--- src/rtl/uart_rx_ctrl_if.sv ---
// Bundle between the UART receiver, uart_rx_ctrl and the CPU-side consumer.
// rx_timeout exists only when UART_RX_CTRL_TIMEOUT_EN is defined.
interface uart_rx_ctrl_if #(
  parameter int DataBits     = 8,
  parameter int FifoDepth    = 16,
  parameter int ErrCountBits = 8
);
  localparam int LevelBits = $clog2(FifoDepth) + 1;

  logic [DataBits-1:0]     rx_data;
  logic                    rx_valid;
  logic                    rx_break;
  logic                    rx_error;
  logic [DataBits-1:0]     m_data;
  logic                    m_valid;
  logic                    m_ready;
  logic [LevelBits-1:0]    fifo_level;
  logic                    overrun;
  logic                    break_active;
  logic [ErrCountBits-1:0] err_count;
  logic                    clear;
  logic                    flush;
`ifdef UART_RX_CTRL_TIMEOUT_EN
  logic                    rx_timeout;
`endif

  // Receiver and consumer side.
  modport master (
`ifdef UART_RX_CTRL_TIMEOUT_EN
    input  rx_timeout,
`endif
    output rx_data, rx_valid, rx_break, rx_error, m_ready, clear, flush,
    input  m_data, m_valid, fifo_level, overrun, break_active, err_count
  );

  // The controller itself.
  modport slave (
`ifdef UART_RX_CTRL_TIMEOUT_EN
    output rx_timeout,
`endif
    input  rx_data, rx_valid, rx_break, rx_error, m_ready, clear, flush,
    output m_data, m_valid, fifo_level, overrun, break_active, err_count
  );
endinterface

--- src/rtl/uart_rx_ctrl.sv ---
// UART receive controller: byte FIFO, overrun/break/error status, show-ahead stream.
// Optional stall timeout enabled by defining UART_RX_CTRL_TIMEOUT_EN.
module uart_rx_ctrl #(
  parameter int DataBits     = 8,
  parameter int FifoDepth    = 16,
  parameter int ErrCountBits = 8
`ifdef UART_RX_CTRL_TIMEOUT_EN
  , parameter int TimeoutCycles = 1024
`endif
) (
  input logic           clk,
  input logic           rst,
  uart_rx_ctrl_if.slave bus
);
  localparam int PtrBits   = $clog2(FifoDepth);
  localparam int LevelBits = PtrBits + 1;

  typedef enum logic {
    ST_RUN,
    ST_BREAK_HOLD
  } state_e;

  state_e                  state_q, state_d;
  logic [DataBits-1:0]     mem_q [FifoDepth];
  logic [PtrBits-1:0]      wr_ptr_q, wr_ptr_d, rd_ptr_q, rd_ptr_d;
  logic [LevelBits-1:0]    level_q, level_d;
  logic                    overrun_q, overrun_d;
  logic [ErrCountBits-1:0] err_cnt_q, err_cnt_d;
  logic                    empty, full, pop, push, drop, err_evt;

  assign empty = (level_q == '0);
  assign full  = (level_q == LevelBits'(FifoDepth));
  assign pop   = !empty && bus.m_ready;

  // NOTE: sequential state uses non-blocking assignments so every flop samples pre-edge values.
  always_ff @(posedge clk or posedge rst) begin
    if (rst) state_q <= ST_RUN;
    else     state_q <= state_d;
  end

  // NOTE: every signal assigned in a combinational block gets a default first, so no latch is inferred.
  always_comb begin
    state_d = state_q;
    case (state_q)
      ST_RUN:        if (bus.rx_break) state_d = ST_BREAK_HOLD;
      ST_BREAK_HOLD: if (bus.rx_valid) state_d = ST_RUN;
      default:       state_d = ST_RUN;
    endcase
  end

  always_comb begin
    bus.break_active = (state_q == ST_BREAK_HOLD);
    err_evt          = (state_q == ST_RUN) && bus.rx_error;
  end

  // The byte that ends a break is pushed under the ordinary rules.
  always_comb begin
    push     = 1'b0;
    drop     = 1'b0;
    wr_ptr_d = wr_ptr_q;
    rd_ptr_d = rd_ptr_q;
    level_d  = level_q;
    if (bus.flush) begin
      wr_ptr_d = '0;
      rd_ptr_d = '0;
      level_d  = '0;
    end else begin
      push = bus.rx_valid && (!full || pop);
      drop = bus.rx_valid && full && !pop;
      if (push) wr_ptr_d = wr_ptr_q + 1'b1;
      if (pop)  rd_ptr_d = rd_ptr_q + 1'b1;
      if (push && !pop)      level_d = level_q + 1'b1;
      else if (pop && !push) level_d = level_q - 1'b1;
    end
  end

  // A same-cycle event overrides clear, so clear+error leaves a count of one.
  always_comb begin
    overrun_d = overrun_q;
    err_cnt_d = err_cnt_q;
    if (bus.clear) begin
      overrun_d = 1'b0;
      err_cnt_d = '0;
    end
    if (drop) overrun_d = 1'b1;
    if (err_evt && (err_cnt_d != '1)) err_cnt_d = err_cnt_d + 1'b1;
  end

  always_ff @(posedge clk or posedge rst) begin
    if (rst) begin
      wr_ptr_q  <= '0;
      rd_ptr_q  <= '0;
      level_q   <= '0;
      overrun_q <= 1'b0;
      err_cnt_q <= '0;
    end else begin
      wr_ptr_q  <= wr_ptr_d;
      rd_ptr_q  <= rd_ptr_d;
      level_q   <= level_d;
      overrun_q <= overrun_d;
      err_cnt_q <= err_cnt_d;
    end
  end

  // NOTE: storage is not reset; the level counter guards it and m_data is masked while empty.
  always_ff @(posedge clk) begin
    if (push) mem_q[wr_ptr_q] <= bus.rx_data;
  end

  assign bus.m_valid    = !empty;
  assign bus.m_data     = empty ? '0 : mem_q[rd_ptr_q];
  assign bus.fifo_level = level_q;
  assign bus.overrun    = overrun_q;
  assign bus.err_count  = err_cnt_q;

`ifdef UART_RX_CTRL_TIMEOUT_EN
  localparam int ToBits = $clog2(TimeoutCycles + 1);

  logic [ToBits-1:0] to_cnt_q, to_cnt_d;
  logic              to_q, to_d;

  // Counts only while bytes sit unread; any FIFO activity restarts the window.
  always_comb begin
    to_cnt_d = to_cnt_q + 1'b1;
    to_d     = 1'b0;
    if (push || pop || bus.flush || empty) begin
      to_cnt_d = '0;
    end else if (to_cnt_q == ToBits'(TimeoutCycles - 1)) begin
      to_cnt_d = '0;
      to_d     = 1'b1;
    end
  end

  always_ff @(posedge clk or posedge rst) begin
    if (rst) begin
      to_cnt_q <= '0;
      to_q     <= 1'b0;
    end else begin
      to_cnt_q <= to_cnt_d;
      to_q     <= to_d;
    end
  end

  assign bus.rx_timeout = to_q;
`endif
endmodule
--- src/flat_wrapper.sv ---
// flat-port wrapper written by rule: the top's interface ports become plain ports
module uart_rx_ctrl_flat 
#(
  parameter int DataBits     = 8,
  parameter int FifoDepth    = 16,
  parameter int ErrCountBits = 8

)
  (clk, rst, bus_rx_data, bus_rx_valid, bus_rx_break, bus_rx_error, bus_m_ready, bus_clear, bus_flush, bus_m_data, bus_m_valid, bus_fifo_level, bus_overrun, bus_break_active, bus_err_count);
  uart_rx_ctrl_if #(.DataBits(DataBits), .FifoDepth(FifoDepth), .ErrCountBits(ErrCountBits)) bus_i ();
  input logic clk;
  input logic rst;
  input wire logic [$bits(bus_i.rx_data)-1:0] bus_rx_data;
  input wire logic [$bits(bus_i.rx_valid)-1:0] bus_rx_valid;
  input wire logic [$bits(bus_i.rx_break)-1:0] bus_rx_break;
  input wire logic [$bits(bus_i.rx_error)-1:0] bus_rx_error;
  input wire logic [$bits(bus_i.m_ready)-1:0] bus_m_ready;
  input wire logic [$bits(bus_i.clear)-1:0] bus_clear;
  input wire logic [$bits(bus_i.flush)-1:0] bus_flush;
  output wire logic [$bits(bus_i.m_data)-1:0] bus_m_data;
  output wire logic [$bits(bus_i.m_valid)-1:0] bus_m_valid;
  output wire logic [$bits(bus_i.fifo_level)-1:0] bus_fifo_level;
  output wire logic [$bits(bus_i.overrun)-1:0] bus_overrun;
  output wire logic [$bits(bus_i.break_active)-1:0] bus_break_active;
  output wire logic [$bits(bus_i.err_count)-1:0] bus_err_count;
  assign bus_i.rx_data = bus_rx_data;
  assign bus_i.rx_valid = bus_rx_valid;
  assign bus_i.rx_break = bus_rx_break;
  assign bus_i.rx_error = bus_rx_error;
  assign bus_i.m_ready = bus_m_ready;
  assign bus_i.clear = bus_clear;
  assign bus_i.flush = bus_flush;
  assign bus_m_data = bus_i.m_data;
  assign bus_m_valid = bus_i.m_valid;
  assign bus_fifo_level = bus_i.fifo_level;
  assign bus_overrun = bus_i.overrun;
  assign bus_break_active = bus_i.break_active;
  assign bus_err_count = bus_i.err_count;
  uart_rx_ctrl #(.DataBits(DataBits), .FifoDepth(FifoDepth), .ErrCountBits(ErrCountBits)) u_core (.clk(clk), .rst(rst), .bus(bus_i));
endmodule
--- config.mk ---
export PLATFORM = ihp-sg13g2
export DESIGN_NAME = uart_rx_ctrl_flat
export DESIGN_NICKNAME = d
export VERILOG_FILES = /design/src/rtl/uart_rx_ctrl_if.sv /design/src/rtl/uart_rx_ctrl.sv /design/src/flat_wrapper.sv
export SDC_FILE = /design/constraint.sdc
export NUM_CORES = 1
export LEC_CHECK = 0
export BUFFER_PORTS_ARGS = -buffer_cell sg13g2_buf_4
export CAP_MARGIN = 5
export CORE_UTILIZATION = 60
export DETAILED_ROUTE_END_ITERATION = 10
export GPL_ROUTABILITY_DRIVEN = 0
export GPL_TIMING_DRIVEN = 0
export PLACE_DENSITY_LB_ADDON = 0.2
export SLEW_MARGIN = 20
export SYNTH_ARGS = -nofsm -noshare
export SYNTH_HDL_FRONTEND = slang
export SYNTH_SLANG_ARGS = --single-unit
--- constraint.sdc ---
create_clock -name clk -period 1.65 [get_ports clk]
set_clock_uncertainty 0.05 [all_clocks]
set_input_delay 0.165 -clock clk [delete_from_list [all_inputs] [get_ports clk]]
set_output_delay 0.165 -clock clk [all_outputs]
set_load 0.02 [all_outputs]
### Word level (Yosys, flattened, before mapping)

Memory sizes are Yosys's and may differ from the RTL's.
Index checks and enable logic that the tools add are counted.

| word-level totals | value |
|---|---|
| bits in registers | 23 |
| memory bits (writable) | 128 |
| memories kept | 1 |

Memory list:

| memory | depth | bits a word | rd ports | clocked after Yosys merged registers in | write ports | RTL line | RTL |
|---|---|---|---|---|---|---|---|
| u_core.mem_q | 16 | 8 | 1 | 0 | 1 | uart_rx_ctrl.sv:24 | `logic [DataBits-1:0] mem_q [FifoDepth];` |

| operators by class | value |
|---|---|
| add/sub/neg operators | 5 |
| equal/unequal tests | 2 |
| muxes and demuxes | 19 |
| bitwise logic cells | 1 |
| reduce and logical (&&, ||, !) cells | 18 |

Operators by type and width:

| kind | number |
|---|---|
| 8-bit two-way mux | 3 |
| 4-bit two-way mux | 4 |
| 5-bit two-way mux | 3 |
| 4-bit by 1-bit adder with 4-bit output, second input constant | 2 |
| 8-bit by 1-bit adder with 8-bit output, second input constant | 1 |
| 1-bit logical AND | 8 |
| 1-bit two-way mux | 8 |
| 8-bit inequality test, second input constant | 1 |
| 2-bit nonzero test | 3 |
| 5-bit by 1-bit adder with 5-bit output, second input constant | 1 |
| 5-bit equality test, second input constant | 1 |
| 5-bit zero test | 1 |
| 5-bit by 1-bit subtractor with 5-bit output, second input constant | 1 |
| 1-bit zero test | 4 |
| 3-bit nonzero test | 1 |
| 1-bit one-hot mux with 2 select lines | 1 |
| 1-bit logical OR | 1 |
| 1-bit inverter | 1 |

### Longest topological paths before layout

Gate-level depths: netlist of run 1.

| logic depth | value |
|---|---|
| depth after elaboration | 10 |
| gate-level depth with buffers | 8 |
| depth with buffers taken out | 5 |

### Worst setup path after synthesis of run 1

Ideal clock, no wire load.

| timing path | value |
|---|---|
| kind | flip-flop to flip-flop |
| from | register u_core.level_q[0] (netlist: u_core.bus.fifo_level[0]) |
| to | memory u_core.mem_q[15][0] |
| arrival | 1.143 ns |
| setup slack | 0.335 ns |
| cell stages (with the launch flop) | 9 |
| path buffers | 3 |
| clock period less this slack | 1.315 ns |
| cell sequence | dfrbpq_1 > buf_4 > nor4_2 > nand3b_1 > buf_4 > and4_2 > nand3_1 > buf_8 > mux2_1 |

| on the way | value |
|---|---|
| word-level cells in the longest chain between the ends | 8 |

RTL lines:

| what | RTL line | RTL |
|---|---|---|
| start, declared | uart_rx_ctrl.sv:26 | `logic [LevelBits-1:0] level_q, level_d;` |
| start signal, assigned | uart_rx_ctrl.sv:99 | `level_q <= level_d;` |
| 5-bit zero test | uart_rx_ctrl.sv:31 | `assign empty = (level_q == '0);` |
| 1-bit zero test | uart_rx_ctrl.sv:33 | `assign pop = !empty && bus.m_ready;` |
| 1-bit logical AND | uart_rx_ctrl.sv:33 |  |
| 1-bit logical OR * | uart_rx_ctrl.sv:68 | `push = bus.rx_valid && (!full \|\| pop);` |
| 1-bit logical AND * | uart_rx_ctrl.sv:68 |  |
| 1-bit two-way mux * | uart_rx_ctrl.sv:63 | `if (bus.flush) begin` |
| 1-bit two-way mux * | uart_rx_ctrl.sv:107 | `if (push) mem_q[wr_ptr_q] <= bus.rx_data;` |
| 1-bit two-way mux (implied by the code) * | uart_rx_ctrl.sv:107 |  |
| end, declared | uart_rx_ctrl.sv:24 |  |

Every way passes the cells marked *; elsewhere a longest branch is shown, timed or not.

### Worst setup path in the final report of run 1

| timing path | value |
|---|---|
| from | register u_core.rd_ptr_q[1] |
| to | output bus_m_data[2] |

| on the way | value |
|---|---|
| word-level cells in the longest chain between the ends | 2 |

RTL lines:

| what | RTL line | RTL |
|---|---|---|
| start, declared | uart_rx_ctrl.sv:25 | `logic [PtrBits-1:0] wr_ptr_q, wr_ptr_d, rd_ptr_q, rd_ptr_d;` |
| start signal, assigned | uart_rx_ctrl.sv:98 | `rd_ptr_q <= rd_ptr_d;` |
| memory read 16 x 8 bit | - |  |
| 8-bit two-way mux | uart_rx_ctrl.sv:111 | `assign bus.m_data = empty ? '0 : mem_q[rd_ptr_q];` |
| end, declared | flat_wrapper.sv:20 | `output wire logic [$bits(bus_i.m_data)-1:0] bus_m_data;` |

Every way passes these cells.

==> results.py, run 1 <==
metrics = {
    "run_status": {
        "outcome": "finished, violations left",
        "violations": "fanout limit",
    },
    "sta": {
        "fin_tns_setup_ps": 0,
        "report.final.hold_viol_count": 0,
        "fin_crit_ps": 1610,
        "finalCritPeriodShare": 0.973,
        "drv_fanout": 1,
        "max_freq_mhz": 623,
        "setup_viol": 0,
        "rsz0062_at_grt": "true",
        "relSlewSlack": 0.888,
        "drv_slew": 0,
        "worst_pin_slew_ps": 282,
    },
    "worst_setup_path": {
        "crit_family": "buffers and inverters",
        "path_buf_inv": 4,
        "critPathKind": "flip-flop to output pin",
        "worst_ep_required_time_ps": 1430,
        "slowest_delay_ps": 220,
        "worstPathMaxFanout": 8,
        "cp_common_cell": "buf_8",
        "start_kind": "flip-flop",
        "worstPathArrival_ps": 1390,
        "crit_chain": "buf_8 -> buf_8 -> buf_8 -> mux4_1 -> a21oi_2 -> o21ai_1 -> buf_4",
        "cp_slowest_cell": "mux4_1",
        "end_kind": "output pin",
    },
    "yosys": {
        "syn_avg_cell_area_sq_um": 24.1,
        "synthesis.area_sq_um": 13300,
        "ys_types": 31,
        "synth-seq-cells": 151,
        "seq_area_frac_synth": 0.556,
        "synth_cells": 551,
        "yosysWarnings": 1,
    },
    "final_layout": {
        "n_antenna_cell": 0,
        "multi_input_comb_area_sq_um": 5290,
        "drive_gt1_frac": 0.182,
        "nFillCells": 762,
        "finalNetCount": 821,
        "seqCellArea_sq_um": 7410,
        "layout_commonest_cell": "dfrbpq_1",
        "stdcell_area_sq_um": 17100,
        "final_cell_mix": "144 x dfrbpq_1, 140 x mux2_1, 128 x tiehi",
        "syn2layout_area_growth_pct": 28.5,
    },
    "pwr": {
        "p_clk_frac": 0.350,
        "max-vdd-ir-drop_v": 0.00801,
        "power.switching_mw": 2.37,
        "leakage_nw": 454,
        "power_frac_seq": 0.466,
        "swShare": 0.200,
        "powerDensity_nw_per_um2": 695,
        "p_int_mw": 9.50,
        "power_frac_comb": 0.184,
    },
    "global_routing": {
        "track_usage": 0.107,
        "globalRouteOverflowTotal": 0,
        "grt_pass1_wl_mm": 39.5,
        "grt_pass1_vias": 5176,
        "antenna_found_initial": 0,
        "grt.metal2_usage": 0.279,
        "top_usage_layer": "Metal2",
        "grt_util_metal4": 0.000266,
        "grt_util_metal3": 0.161,
        "grt_max_degree": 17,
    },
    "clocking": {
        "clk_pin_slew_worst_paths_ps": 30,
        "cts_num_sinks": 151,
        "root_buffer": "buf_8",
        "insertion_delay_ps": 370,
        "htreeDepth": 5,
        "cts_buffer_depth": 3,
        "cts_buffers": 49,
        "cts_tree": "done",
    },
    "hold_path": {
        "worstHoldPathType": "input pin to flip-flop",
    },
    "floorplan": {
        "die_y_um": 184,
        "taps": 0,
        "initial_core_util": 0.608,
        "fp.dieW_um": 184,
        "core_area_sq_um": 21900,
        "rows": 39,
        "io_pins": 40,
        "dieArea_sq_um": 33800,
    },
    "detailed_routing": {
        "vias": 5040,
        "finalWirelength_mm": 26.4,
        "firstDrtPassIters": 4,
        "viasPerCell": 6.21,
        "wl_metal2_mm": 13.9,
        "metal4_wirelength_mm": 1.28,
        "route.detailed.drc": 0,
        "post_drt_wl_per_cell_um": 32.5,
        "ant_nets": 0,
        "route.metal3.wl_mm": 11.2,
        "drtIter0Drc": 325,
    },
    "job": {
        "drv_cap": 0,
    },
    "place": {
        "port_buffers": 28,
        "dpl_cell_area_sq_um": 14800,
        "hpwl_mm": 17.8,
    },
}
==> flip-flops by register name (all words and copies together) (netlist names) <==
register,flops
u_core.rd_ptr_q,4
u_core.wr_ptr_q,4
u_core.bus.break_active,1
u_core.bus.fifo_level,5
u_core.mem_q,128
u_core.bus.overrun,1
u_core.bus.err_count,8
==> per-stage QoR <==
step / util / setup slack (ps) / power [mW] / hold slack, ps / cells
6_report: 0.782 / 45.0 / 11.9 / 25.3 / 812
5_1_grt: 0.782 / -40.3 / 12.2 / 6.53 / 812
4_1_cts: 0.777 / -0.295 / 11.8 / 3.63 / 809
3_5_place_dp: 0.679 / -308 / 7.40 / 231 / 735
3_3_place_gp: 0.669 / 36.7 / 7.31 / 228 / 706
2_1_floorplan: - / 335 / 6.77 / 214 / 678
==> synthesized netlist by cell type <==
cell type	number	area share
or4_1	1	0.0011
nor3_1	2	0.0014
xnor2_1	7	0.0076
xor2_1	5	0.0055
dfrbpq_1	151	0.56
nor3_2	1	0.0012
nor2_1	22	0.012
a21o_1	1	0.00095
a21oi_1	18	0.012
and4_2	1	0.0012
buf_4	6	0.0065
o21ai_1	17	0.012
and2_1	3	0.0020
and4_1	1	0.0011
mux2_1	140	0.19
buf_2	19	0.013
inv_1	12	0.0049
nand2b_1	4	0.0027
nand3b_1	2	0.0019
nor2b_1	16	0.011
nand3_1	10	0.0068
nand4_1	5	0.0041
and3_1	2	0.0019
nand2_1	30	0.016
buf_1	29	0.016
nor4_2	3	0.0049
mux4_1	32	0.092
tiehi	1	0.00055
nor4_1	4	0.0033
a22oi_1	1	0.00082
buf_8	5	0.0089
==> kinds of logic after synthesis <==
family,share of synthesized area
buffers and inverters,0.0491
other,0.000546
multiplexers,0.283
AND/OR/NAND/NOR,0.0730
XOR/XNOR,0.0131
flip-flops,0.556
AO/OA/AOI/OAI,0.0256
==> power groups by stage <==
stage | Sequential, mW | Combinational [mW] | Clock, mW
after floorplan | 5.53 | 1.24 | 0
after global placement | 5.53 | 1.78 | 0
after detailed placement | 5.55 | 1.86 | 0
after CTS | 5.53 | 2.15 | 4.17
after global routing | 5.56 | 2.31 | 4.35
final | 5.54 | 2.18 | 4.16
==> path summary, 6_finish.rpt <==
kind	from	end	slack, ps	cells past startpoint
min in group asynchronous	rst	u_core.rd_ptr_q[3]$_DFFE_PP0P_	130	3
worst min-delay path	bus_rx_data[0]	u_core.mem_q[9][0]$_DFFE_PP_	30	2
max in group asynchronous	rst	u_core.rd_ptr_q[2]$_DFFE_PP0P_	1080	4
worst max-delay path	u_core.rd_ptr_q[1]$_DFFE_PP0P_	bus_m_data[2]	40	7
worst max register to register	u_core.bus.fifo_level[0]$_DFFE_PP0P_	u_core.mem_q[5][6]$_DFFE_PP_	70	8
worst min register to register	u_core.bus.overrun$_DFFE_PP0P_	u_core.bus.overrun$_DFFE_PP0P_	250	2
==> timing repair <==
item	4_1_cts	5_1_grt
endpoints found under the setup margin	19	14
hold endpoints to repair	7	0
hold buffers	6	0
setup buffers	12	6
pin swaps	7	9
resized for setup	64	16
gates cloned	0	0
==> layer usage <==
| metal | share of wire | up-vias |
|---|---|---|
| Metal1 | - | 2513 |
| Metal5 | 0 | - |
| Metal3 | 0.43 | 168 |
| Metal2 | 0.53 | 2359 |
| Metal4 | 0.048 | 0 |
==> area by class of cell <==
cell class,count,area share
sequential,151,0.434
multi-input combinational,328,0.309
clock buffer,49,0.0880
timing repair buffer,81,0.0680
tie,128,0.0544
buffer,54,0.0401
inverter,12,0.00382
clock inverter,9,0.00287
Power figures use the tool's default switching activity.
==> inputs of run 2 (changes only) <==
Settings changed: CORE_UTILIZATION 60 to 54.
Clock period 1.65 ns to 1.4 ns, I/O delays scaled along.
==> run 2 against run 1 <==
Against the previous run: the flow finishes with violations (fanout limit, setup timing); count of clock-buffer cells in the layout unchanged; sequential cell count unchanged; sequential power increased by 18%; combinational power increased by 21%; first-iteration DRC count decreased by 4.9%; worst hold slack got worse by 11 ps; final cell count increased by 3.0%; global-route usage decreased by 0.62 points; total power increased by 19%; non-clock buffer count increased by 24.
==> results.py, run 2 (synthesis results as in run 1) <==
metrics = {
    "hold_path": {
        "worstHoldPathType": "input pin to flip-flop",
        "hp-start": "bus_rx_data[3]",
    },
    "clocking": {
        "root_buffer": "buf_8",
        "cts_buffer_depth": 3,
        "insertion_delay_ps": 370,
        "htreeDepth": 5,
        "clk_pin_slew_worst_paths_ps": 30,
        "cts_num_sinks": 151,
        "cts_tree": "done",
        "cts_buffers": 49,
    },
    "final_layout": {
        "layout_commonest_cell": "dfrbpq_1",
        "syn2layout_area_growth_pct": 32.1,
        "top_register": "u_core.mem_q",
        "n_antenna_cell": 0,
        "nFillCells": 940,
        "finalNetCount": 845,
        "drive_gt1_frac": 0.215,
        "utilization": 0.725,
        "final_cell_mix": "144 x dfrbpq_1, 139 x mux2_1, 128 x tiehi",
        "largest_reg_flops": 128,
    },
    "place": {
        "port_buffers": 28,
        "hpwl_mm": 17.8,
        "dp_slack_ps": -542,
    },
    "global_routing": {
        "grt_max_degree": 17,
        "globalRouteOverflowTotal": 0,
        "track_usage": 0.100,
        "grt_pass1_wl_mm": 40.7,
        "antenna_found_initial": 0,
        "grt_pass1_vias": 5297,
    },
    "worst_setup_path": {
        "worst_ep_required_time_ps": 1210,
        "crit_chain": "buf_8 -> buf_16 -> buf_16 -> mux4_1 -> mux2_1 -> nand2_1 -> o21ai_1 -> buf_4",
        "cp_common_cell": "buf_16",
        "worstPathMaxFanout": 8,
        "end_kind": "output pin",
        "crit_family": "buffers and inverters",
        "worstPathArrival_ps": 1440,
        "cp-startpoint": "u_core.rd_ptr_q[2]$_DFFE_PP0P_",
        "slowest_delay_ps": 200,
        "path_buf_inv": 4,
        "timing.rr.start": "u_core.bus.fifo_level[1]$_DFFE_PP0P_",
        "cp_slowest_cell": "mux4_1",
        "start_kind": "flip-flop",
        "critPathKind": "flip-flop to output pin",
    },
    "detailed_routing": {
        "route.detailed.drc": 0,
        "ant_nets": 0,
        "drtIter0Drc": 309,
        "vias": 5160,
        "post_drt_wl_per_cell_um": 32.6,
        "finalWirelength_mm": 27.2,
        "firstDrtPassIters": 4,
        "viasPerCell": 6.17,
    },
    "floorplan": {
        "core_area_sq_um": 24300,
        "rows": 41,
        "initial_core_util": 0.549,
        "taps": 0,
        "io_pins": 40,
        "dieArea_sq_um": 36800,
        "fp.dieW_um": 192,
        "die_y_um": 192,
    },
    "job": {
        "drv_cap": 0,
    },
    "pwr": {
        "leakage_nw": 581,
        "p_total_mw": 14.1,
        "max-vdd-ir-drop_v": 0.0120,
        "powerDensity_nw_per_um2": 801,
    },
    "sta": {
        "worst_pin_slew_ps": 306,
        "setup_viol": 139,
        "max_freq_mhz": 614,
        "drv_slew": 0,
        "rsz0062_at_grt": "true",
        "relSlewSlack": 0.878,
        "report.final.hold_viol_count": 0,
        "fin_tns_setup_ps": -10160,
        "fin_crit_ps": 1630,
        "finalCritPeriodShare": 1.16,
        "fin_ws_ps": -228,
        "drv_fanout": 1,
    },
    "run_status": {
        "outcome": "finished, violations left",
        "violations": "fanout limit, setup timing",
    },
}
## run 2: cell count changes in the layout (fill, tap and decap cells not counted), moves of 2 or more
cell           change
nand2_1           -11
a21oi_2            +2
nor2b_1            -3
dlygate4sd3_1      +5
buf_1              +7
buf_8             +12
a21oi_1            -2
nor2b_2            +3
nand2_2           +11
## run 2: timing repair
action,4_1_cts,5_1_grt
gates cloned,0,0
pin swaps,21,13
endpoints found under the setup margin,145,145
setup buffers,32,16
gates resized for setup,116,26
endpoints found under the hold margin,21,0
hold buffers,11,0
## run 2: layer usage
layer / wire length [um] / track usage
Metal5: 0 / 0
Metal4: 1010 / 0.00206
Metal3: 11500 / 0.152
Metal2: 14700 / 0.260
## run 2: area by class of cell
type | instances | area (sq um) | share of cell area
Tie cell | 128 | 929 | 0.0528
Multi-Input combinational cell | 328 | 5360 | 0.305
Sequential cell | 151 | 7410 | 0.422
Clock buffer | 49 | 1500 | 0.0856
Timing Repair Buffer | 106 | 1450 | 0.0824
Inverter | 12 | 67.1 | 0.00382
Clock inverter | 9 | 49.0 | 0.00279
Buffer | 53 | 811 | 0.0461
## run 2: power breakdown
| part | internal (mW) | total [mW] | switching, mW |
|---|---|---|---|
| Sequential | 6.37 | 6.54 | 0.174 |
| Combinational | 1.47 | 2.63 | 1.16 |
| Clock | 3.40 | 4.90 | 1.50 |
| Total | 11.2 | 14.1 | 2.84 |
## run 2: path summary, 6_finish.rpt
check | to | slack [ps] | cells after the start
max reg2reg | u_core.mem_q[9][7]$_DFFE_PP_ | -140 | 10
min | u_core.mem_q[8][3]$_DFFE_PP_ | 10 | 2
max in group asynchronous | u_core.wr_ptr_q[1]$_DFFE_PP0P_ | 800 | 4
min in group asynchronous | u_core.rd_ptr_q[2]$_DFFE_PP0P_ | 160 | 3
max | bus_m_data[0] | -230 | 8
min reg2reg | u_core.bus.overrun$_DFFE_PP0P_ | 240 | 2
## run 2: through the flow
stage / cells / hold slack, ps / instance area, sq um
global route: 836 / 15.1 / 17600
finish: 836 / 14.6 / 17600
CTS: 828 / 4.88 / 17500
detailed placement: 735 / 240 / 14800
floorplan: 678 / 189 / 14200
global placement: 706 / 230 / 14600
## run 2: worst reg2reg max path: stages (launching register included)
cell and delay, ps:
dfrbpq_2 190, buf_8 80, buf_8 60, or4_1 110
nor3_2 60, buf_2 90, nor4_2 270, buf_1 160
nand2_2 70, buf_8 120, mux2_1 160
==> inputs of run 3 (changes only) <==
Settings changed: CORE_UTILIZATION 54 to 60.
Clock period 1.4 ns to 2.11 ns, I/O delays scaled along.
==> run 3 against run 2 <==
Against the previous run: the run ends with fanout limit unresolved; register-to-register slack improved by 320 ps; total power fell by 36%; critical path depth increased by 1; routed wire length down 6.4%; sequential power shrank 34%; worst hold slack improved by 16 ps; final cell count fell by 4.8%; sequential share of layout area is 2.7 points higher; critical endpoint is now bus_m_data[6]; largest cell class unchanged; highest routed layer is now Metal5.
==> results.py, run 3 (synthesis results as in run 1) <==
metrics = {
    "run_status": {
        "outcome": "finished, violations left",
        "violations": "fanout limit",
    },
    "worst_setup_path": {
        "cp_slowest_cell": "buf_4",
        "worst_ep_required_time_ps": 1850,
        "crit_family": "buffers and inverters",
        "reg2reg_depth": 10,
        "critPathKind": "flip-flop to output pin",
        "crit_chain": "buf_2 -> buf_2 -> buf_4 -> buf_2 -> buf_4 -> mux2_1 -> nand2_1 -> o21ai_1 -> buf_4",
        "end_kind": "output pin",
        "worstPathMaxFanout": 8,
        "path_buf_inv": 6,
        "worstPathArrival_ps": 1740,
        "start_kind": "flip-flop",
        "slowest_delay_ps": 190,
        "cp.depth": 9,
    },
    "floorplan": {
        "dieArea_sq_um": 33800,
        "core_area_sq_um": 21900,
        "rows": 39,
        "die_y_um": 184,
        "fp.dieW_um": 184,
        "io_pins": 40,
        "initial_core_util": 0.608,
        "taps": 0,
    },
    "final_layout": {
        "syn2layout_area_growth_pct": 24.0,
        "seqCellArea_sq_um": 7400,
        "drive_gt1_frac": 0.157,
        "final_cell_mix": "151 x dfrbpq_1, 140 x mux2_1, 128 x tiehi",
        "finalNetCount": 805,
        "multi_input_comb_area_sq_um": 5260,
        "n_antenna_cell": 0,
        "nFillCells": 848,
        "largest_reg_flops": 128,
        "layout_commonest_cell": "dfrbpq_1",
        "top_register": "u_core.mem_q",
        "stdcell_area_sq_um": 16500,
        "instances_no_fill": 796,
    },
    "clocking": {
        "cts_buffers": 49,
        "cts_num_sinks": 151,
        "cts_tree": "done",
        "htreeDepth": 5,
        "cts_buffer_depth": 3,
        "clk_pin_slew_worst_paths_ps": 30,
        "insertion_delay_ps": 370,
        "root_buffer": "buf_8",
    },
    "detailed_routing": {
        "route.detailed.drc": 0,
        "finalWirelength_mm": 25.5,
        "post_drt_wl_per_cell_um": 32.0,
        "ant_nets": 0,
        "drtIter0Drc": 301,
        "vias": 4903,
        "firstDrtPassIters": 4,
        "viasPerCell": 6.16,
    },
    "pwr": {
        "powerDensity_nw_per_um2": 549,
        "power_frac_comb": 0.165,
        "max-vdd-ir-drop_v": 0.00719,
        "power.switching_mw": 1.80,
        "p_clk_frac": 0.360,
        "swShare": 0.199,
        "power_frac_seq": 0.476,
        "leakage_nw": 463,
        "p_int_mw": 7.25,
    },
    "sta": {
        "fin_crit_ps": 2000,
        "rsz0062_at_grt": "false",
        "fin_tns_setup_ps": 0,
        "finalHoldWorstSlack_ps": 30.7,
        "drv_fanout": 1,
        "drv_slew": 0,
        "worst_pin_slew_ps": 344,
        "max_freq_mhz": 500,
        "report.final.hold_viol_count": 0,
        "relSlewSlack": 0.863,
        "setup_viol": 0,
        "finalCritPeriodShare": 0.947,
    },
    "global_routing": {
        "track_usage": 0.105,
        "grt_util_metal3": 0.158,
        "grt_pass1_vias": 5127,
        "grt_util_metal4": 0,
        "top_usage_layer": "Metal2",
        "antenna_found_initial": 0,
        "grt_pass1_wl_mm": 38.8,
        "globalRouteOverflowTotal": 0,
        "grt.metal2_usage": 0.273,
        "grt_max_degree": 17,
    },
    "place": {
        "hpwl_mm": 17.8,
        "dp.cells": 735,
        "dpl_cell_area_sq_um": 14800,
        "port_buffers": 28,
    },
    "hold_path": {
        "holdPathStages": 2,
        "worstHoldPathType": "input pin to flip-flop",
    },
    "job": {
        "drv_cap": 0,
    },
}
-- run 3: changes by cell type in the layout (fill, tap and decap cells not counted), moves of 6 or more --
cell           before  now
dfrbpq_2            7    0
buf_1              58   48
buf_8              69   38
nand2_2            14    2
buf_2              18   25
nand2_1            16   28
dfrbpq_1          144  151
buf_4              32   38
dlygate4sd3_1      11    3
-- run 3: worst paths after layout --
| kind | start | to | slack (ps) |
|---|---|---|---|
| worst max-delay path | u_core.rd_ptr_q[2]$_DFFE_PP0P_ | bus_m_data[6] | 110 |
| worst min-delay path | bus_flush | u_core.bus.fifo_level[4]$_DFFE_PP0P_ | 30 |
| worst max register to register | u_core.bus.fifo_level[0]$_DFFE_PP0P_ | u_core.mem_q[7][6]$_DFFE_PP_ | 180 |
| worst min register to register | u_core.bus.overrun$_DFFE_PP0P_ | u_core.bus.overrun$_DFFE_PP0P_ | 250 |
| max in group asynchronous | rst | u_core.rd_ptr_q[2]$_DFFE_PP0P_ | 1510 |
| min in group asynchronous | rst | u_core.rd_ptr_q[3]$_DFFE_PP0P_ | 170 |
-- run 3: layer usage --
| metal | routed length, um | up-vias |
|---|---|---|
| Metal4 | 1120 | 5 |
| Metal3 | 11000 | 136 |
| Metal2 | 13300 | 2289 |
| Metal1 | - | 2473 |
| Metal5 | 92 | - |
-- run 3: layout make-up --
| type | count | share of cell area |
|---|---|---|
| inverter | 12 | 0.00396 |
| clock inverter | 9 | 0.00297 |
| timing repair buffer | 60 | 0.0426 |
| sequential | 151 | 0.448 |
| buffer | 59 | 0.0359 |
| multi-input combinational | 328 | 0.319 |
| clock buffer | 49 | 0.0912 |
| tie | 128 | 0.0563 |
-- run 3: timing repair --
item,4_1_cts,5_1_grt
resized for setup,9,8
hold endpoints to repair,3,0
hold buffers,3,0
pin swaps,0,0
endpoints found under the setup margin,5,4
setup buffers,0,0
-- run 3: power groups by stage --
stage | registers [mW] | logic (mW) | clock network [mW]
3_5_place_dp | 4.34 | 1.45 | 0
3_3_place_gp | 4.33 | 1.39 | 0
5_1_grt | 4.32 | 1.60 | 3.40
6_report | 4.31 | 1.49 | 3.25
4_1_cts | 4.31 | 1.48 | 3.26
2_1_floorplan | 4.32 | 0.967 | 0
-- run 3: through the flow --
step / total power [mW] / worst slack (ps) / util
6_report: 9.05 / 112 / 0.754
5_1_grt: 9.32 / 4.89 / 0.754
4_1_cts: 9.05 / 3.84 / 0.753
3_5_place_dp: 5.79 / 106 / 0.679
3_3_place_gp: 5.72 / 451 / 0.669
2_1_floorplan: 5.29 / 786 / -
